<file path="config.mk">
export PLATFORM = asap7
export DESIGN_NAME = id_stage
export DESIGN_NICKNAME = d
export VERILOG_FILES = /design/src/rtl/id_stage.sv
export SDC_FILE = /design/constraint.sdc
export NUM_CORES = 2
export LEC_CHECK = 0
export CAP_MARGIN = 10
export CORE_MARGIN = 2
export CORE_UTILIZATION = 45
export CORNER = BC
export DETAILED_ROUTE_END_ITERATION = 8
export DONT_BUFFER_PORTS = 1
export HOLD_SLACK_MARGIN = 5.0
export SYNTH_ARGS = -nofsm -noshare
export SYNTH_HDL_FRONTEND = slang
export SYNTH_SLANG_ARGS = --single-unit
</file>
<file path="constraint.sdc">
# times in ps, capacitances in fF
create_clock -name clk -period 425 [get_ports clk]
set_input_delay 42.5 -clock clk [delete_from_list [all_inputs] [get_ports clk]]
set_output_delay 42.5 -clock clk [all_outputs]
set_load 5 [all_outputs]
</file>
<file path="src/rtl/id_stage.sv">
// Instruction-decode stage of a 5-stage MIPS-like pipeline: holds the IF/ID
// register, decodes control, reads the register file (with writeback
// bypass), detects load-use hazards and resolves beq/j for fetch redirect.
module id_stage (
  input  logic        clk,
  input  logic        reset,
  input  logic [31:0] Instruction_if,
  input  logic [31:0] NextPC_if,
  input  logic        IF_flush,
  input  logic        RegWrite_wb,
  input  logic [4:0]  WriteReg_wb,
  input  logic [31:0] WriteData_wb,
  input  logic        MemRead_ex,
  input  logic [4:0]  RegisterRt_ex,
  output logic        IFWrite,
  output logic        Branch,
  output logic        Jump,
  output logic [31:0] JumpAddr,
  output logic [31:0] ReadData1_id,
  output logic [31:0] ReadData2_id,
  output logic [31:0] Imm_id,
  output logic [4:0]  Rs_id,
  output logic [4:0]  Rt_id,
  output logic [4:0]  Rd_id,
  output logic [31:0] NextPC_id,
  output logic [7:0]  Ctrl_id
);

  localparam logic [5:0] OpRType = 6'h00;
  localparam logic [5:0] OpLw    = 6'h23;
  localparam logic [5:0] OpSw    = 6'h2B;
  localparam logic [5:0] OpBeq   = 6'h04;
  localparam logic [5:0] OpAddi  = 6'h08;
  localparam logic [5:0] OpJ     = 6'h02;

  logic [31:0] instr_q;
  logic [31:0] pc_q;
  logic [31:0] rf_q [32];

  logic [5:0]  opcode;
  logic        stall;
  logic        uses_rt;
  logic [7:0]  ctrl_raw;
  logic        is_beq;
  logic        is_j;

  assign opcode    = instr_q[31:26];
  assign Rs_id     = instr_q[25:21];
  assign Rt_id     = instr_q[20:16];
  assign Rd_id     = instr_q[15:11];
  assign Imm_id    = {{16{instr_q[15]}}, instr_q[15:0]};
  assign NextPC_id = pc_q;

  // IF/ID register: stall holds, flush inserts a nop, otherwise capture fetch.
  always_ff @(posedge clk) begin
    if (reset) begin
      instr_q <= '0;
      pc_q    <= '0;
    end else if (IFWrite) begin
      if (IF_flush) begin
        instr_q <= '0;
        pc_q    <= '0;
      end else begin
        instr_q <= Instruction_if;
        pc_q    <= NextPC_if;
      end
    end
  end

  // Register file write port; $0 is never written so it always reads zero.
  always_ff @(posedge clk) begin
    if (reset) begin
      for (int i = 0; i < 32; i++) rf_q[i] <= '0;
    end else if (RegWrite_wb && (WriteReg_wb != 5'd0)) begin
      rf_q[WriteReg_wb] <= WriteData_wb;
    end
  end

  // Combinational reads with write-through so WB and ID can share a cycle.
  always_comb begin
    ReadData1_id = rf_q[Rs_id];
    ReadData2_id = rf_q[Rt_id];
    if (Rs_id == 5'd0) begin
      ReadData1_id = '0;
    end else if (RegWrite_wb && (WriteReg_wb == Rs_id)) begin
      ReadData1_id = WriteData_wb;
    end
    if (Rt_id == 5'd0) begin
      ReadData2_id = '0;
    end else if (RegWrite_wb && (WriteReg_wb == Rt_id)) begin
      ReadData2_id = WriteData_wb;
    end
  end

  // Main decoder; an all-zero word is a nop, not an R-type.
  always_comb begin
    ctrl_raw = 8'h00;
    unique case (opcode)
      OpRType: ctrl_raw = (instr_q != 32'd0) ? 8'b1000_0110 : 8'h00;
      OpLw:    ctrl_raw = 8'b0110_1100;
      OpSw:    ctrl_raw = 8'b0101_0000;
      OpBeq:   ctrl_raw = 8'b0000_0001;
      OpAddi:  ctrl_raw = 8'b0100_0100;
      default: ctrl_raw = 8'h00;
    endcase
  end

  // Load-use hazard: rt only matters for formats that actually read it.
  always_comb begin
    uses_rt = (opcode == OpRType) || (opcode == OpSw) || (opcode == OpBeq);
    stall   = MemRead_ex && (RegisterRt_ex != 5'd0) &&
              ((RegisterRt_ex == Rs_id) || ((RegisterRt_ex == Rt_id) && uses_rt));
  end

  assign is_beq = (opcode == OpBeq);
  assign is_j   = (opcode == OpJ);

  // Hazard bubble, early branch/jump resolution and redirect target.
  always_comb begin
    IFWrite  = ~stall;
    Ctrl_id  = stall ? 8'h00 : ctrl_raw;
    Branch   = is_beq && (ReadData1_id == ReadData2_id) && ~stall;
    Jump     = is_j && ~stall;
    JumpAddr = Jump ? {pc_q[31:28], instr_q[25:0], 2'b00}
                    : pc_q + {Imm_id[29:0], 2'b00};
  end

endmodule

</file>
==> results.txt <==
The flow ran to the end, but the final reports show violations. The final reports fail on setup timing. The final route contains 85769 vias.

The synthesized net count is 8310. The maximum single-stage delay on the critical path came out at 57 ps. The repair_antennas step left the layout with diodes totalling 0. The source-to-sink clock delay at the later pin of the worst-skew pair is 86 ps. STA classifies the critical path endpoint as an output pin. The data required time at the worst endpoint came out at 383 ps.

The CTS tree is built. The final clock skew is 8.22 ps. The total standard cell area after synthesis came out at 983 µm². The layout has 10664 filler cells. No sink is reached through more buffers than the 3 on the longest clock path.

The half-perimeter wire length of the detailed placement result came out at 21200 µm. The combined global-route utilization of all metal layers is 15.4%. The transition time at the pin with the least slew margin is 270 ps. The number of distinct library cells after synthesis is 40.

The core occupancy in the finished layout is 50.8%. The detailed-routing iteration count for the pre-antenna-repair pass is 6. The number of max-cap violations is 0. Setup slack on the worst reg-to-reg path comes out at 104 ps. The total number of H-tree levels came out at 2. The post-synthesis register bit count is 1066.

The kind of cell with the highest combined delay along the critical path is simple AND/OR/NAND/NOR gates. The sink count of the clock tree is 1066. The power per cell area came out at 8600 nW/µm². The global placer's final weighted congestion is 0.597.

The final worst-path cycle share came out at 121%. The worst pin sits at a relative slew slack of 15.8%. In this run the tool buffered the top-level ports with 0 buffer cells. The portion of the post-synthesis area used by sequential elements is 31.6%. The total count of hold-check failures in the final report is 0.

The wire length of the first global-routing pass came out at 47800 µm. Traced cell by cell, the critical path runs through BUFx6f > INVx8 > BUFx6f > OA211x2 > OR3x1 > OA211x2 > OR3x1 > AND3x1 > OA21x2 > NAND2x1 > AND5x2 > AND4x1 > AND5x2. The mean post-synth cell area is 0.120 µm². For this run, the top clock speed supported by timing is 1950 MHz. The leakage power total came out at 868 nW. The post-placement setup slack is -63.2 ps.

The share of cells above drive strength 1 came out at 44.7%. The worst-case IR drop observed on VDD is 6.28 mV. The number of failing setup endpoints in the final timing report came out at 99. At the worst endpoint, the arrival time is 470 ps. The slowest library cell on the worst path is DFFHQNx3.

The pin count of the biggest net entering global routing came out at 212. The sum of overflow across all layers after global routing came out at 0. In the routed design, unresolved DRC markers number 0. The number of nets in the finished design came out at 8602. The top cell types in the final layout, fill and taps aside, are OA21x2, DFFHQNx1, OA211x2. The depth of the worst register-to-register path came out at 12. The via count of the first global-routing pass came out at 69385. Once routing completed, OpenROAD measured the worst setup slack at -87.8 ps. The worst hold path was traced through 2 stages. The count of nets left with antenna violations once routing finished came out at 0.

The first-iteration detailed-routing DRC count is 2352. CTS placed an instance of BUFx16f at the clock tree root. The number of max-slew violations in the final report came out at 0. Clock-pin slew was measured on the worst setup and hold paths at 13 ps. The count of buffering cells on the critical path with inverters included is 3. The initialized floorplan defines 172 standard-cell rows.

The via-per-instance ratio is 9.56. The layout-stage area growth over the synthesis result came out at 12.0%. The top-level I/O count is 297. The final critical delay including setup and external delays is 513 ps. The initial core utilization came out at 45.4%. The total detailed-routing wirelength came out at 35600 µm. The count of yosys warnings during synthesis came out at 1. The die footprint came out at 2570 µm². Leaving out fill and tap cells, the most frequent cell in the layout is OA21x2. The routed wire length per instance came out at 3.97 µm.

Along the worst path, the maximum fanout reaches 16. The core area came out at 2170 µm². The number of buffers inserted during clock tree synthesis came out at 61. The tightest min-delay check is of the input pin to register type.

The worst setup path is of the register to output pin kind. The horizontal extent of the die came out at 50.7 µm. Setup repair after global routing could not meet its margin everywhere. The number of standard cells after synthesis came out at 8198. The worst setup path is launched from a register. The die is 50.7 µm tall.

Counting buffers and inverters, the worst setup path is 13 cells deep.
[report_power, final]
| part | internal, mW | switching (mW) |
|---|---|---|
| Clock | 2.28 | 1.52 |
| Combinational | 0.805 | 0.929 |
| Sequential | 3.86 | 0.0681 |
[final cells by class]
cell class	count	area [µm²]	area share (%)
multi-input combinational	5562	577	52.4
sequential	1066	311	28.3
timing repair buffer	1184	138	12.5
clock buffer	95	32.1	2.92
inverter	615	27.7	2.51
tap	431	12.6	1.14
clock inverter	17	1.94	0.176
[path summary, 6_finish.rpt]
kind,start,to
setup / recovery,register,Branch
hold / removal,WriteData_wb[19],rf_q[6][19]
setup reg to reg,instr_q[19],NextPC_id[21]
hold reg to reg,rf_q[27][9],rf_q[27][9]
[flip-flops by register name (all words and copies together), names as in the netlist, named ones only]
register and flops:
instr_q 32, NextPC_id 32, rf_q 992
[through the flow]
| step | instance area [µm²] | cells | hold slack [ps] | setup TNS [ps] | power (mW) |
|---|---|---|---|---|---|
| detailed placement | 984 | 8186 | 46.2 | -5411 | 5.42 |
| global route | 1100 | 8970 | 12.0 | -1244 | 9.59 |
| floorplan | 983 | 8198 | 45.4 | 0 | 5.21 |
| global placement | 984 | 8186 | 46.0 | -5230 | 5.42 |
| CTS | 1080 | 8846 | 5.11 | -1098 | 9.34 |
| finish | 1100 | 8970 | 13.4 | -1484 | 9.46 |
[synth_stat cells]
cell type / number / area (µm²)
BUFx4: 1 / 0.102
OA211x2: 965 / 113
NAND2x1: 832 / 72.8
OA222x2: 1 / 0.175
AO221x1: 1 / 0.146
FAx1: 1 / 0.204
AND3x1: 180 / 15.7
OR3x1: 498 / 43.6
OR5x1: 8 / 0.933
AO32x1: 70 / 8.16
AND4x1: 19 / 1.94
XOR2x2: 17 / 2.73
OR4x1: 4 / 0.408
OA31x2: 3 / 0.656
XNOR2x2: 77 / 12.3
AOI21x1: 3 / 0.350
AOI211x1: 2 / 0.350
AND2x2: 226 / 19.8
OA221x2: 1 / 0.233
OAI21x1: 916 / 107
AOI22x1: 7 / 1.02
MAJx2: 8 / 1.05
NAND2x2: 1 / 0.146
DFFHQNx1: 1066 / 311
AND5x2: 1 / 0.292
AO31x2: 1 / 0.233
AO22x1: 5 / 0.656
OR2x2: 20 / 1.75
AO21x1: 392 / 34.3
BUFx4f: 9 / 1.05
OA22x2: 6 / 0.875
OA21x2: 1097 / 112
BUFx3: 68 / 5.95
AND5x1: 11 / 1.28
NOR2x1: 121 / 10.6
OAI22x1: 65 / 9.48
BUFx2: 872 / 63.6
NOR3x1: 3 / 0.481
INVx1: 615 / 26.9
BUFx6f: 5 / 0.729
[layer usage]
metal  GRT usage [%]  wire length, µm  vias up
M2              35.1            11900    47471
M6            0.0731               69       22
M5              2.52              964       73
M4              7.39             6360      857
M7            0.0872               52        -
M1                 -                -    29183
M3              30.0            16200     8163
[logic make-up (layout without fill, tap and decap cells)]
logic type	Yosys count	count (layout)	share of synthesized area, %
AOI/OAI and AO/OA	3535	3535	39.5
and+or+nand+nor	1924	1924	17.3
adders and majority gates	9	9	0.128
buffers and inverters	1570	1911	10.0
DFF	1066	1066	31.6
xor gates and xnor gates	94	94	1.53
[timing repair]
action / 4_1_cts / 5_1_grt
cloned: 33 / 35
endpoints found under the setup margin: 89 / 395
pin swaps: 90 / 85
setup buffers: 115 / 97
hold buffers: 402 / 0
endpoints found under the hold margin: 1066 / 0
gates resized for setup: 328 / 180
No activity file was read; power rests on OpenSTA's default activity.
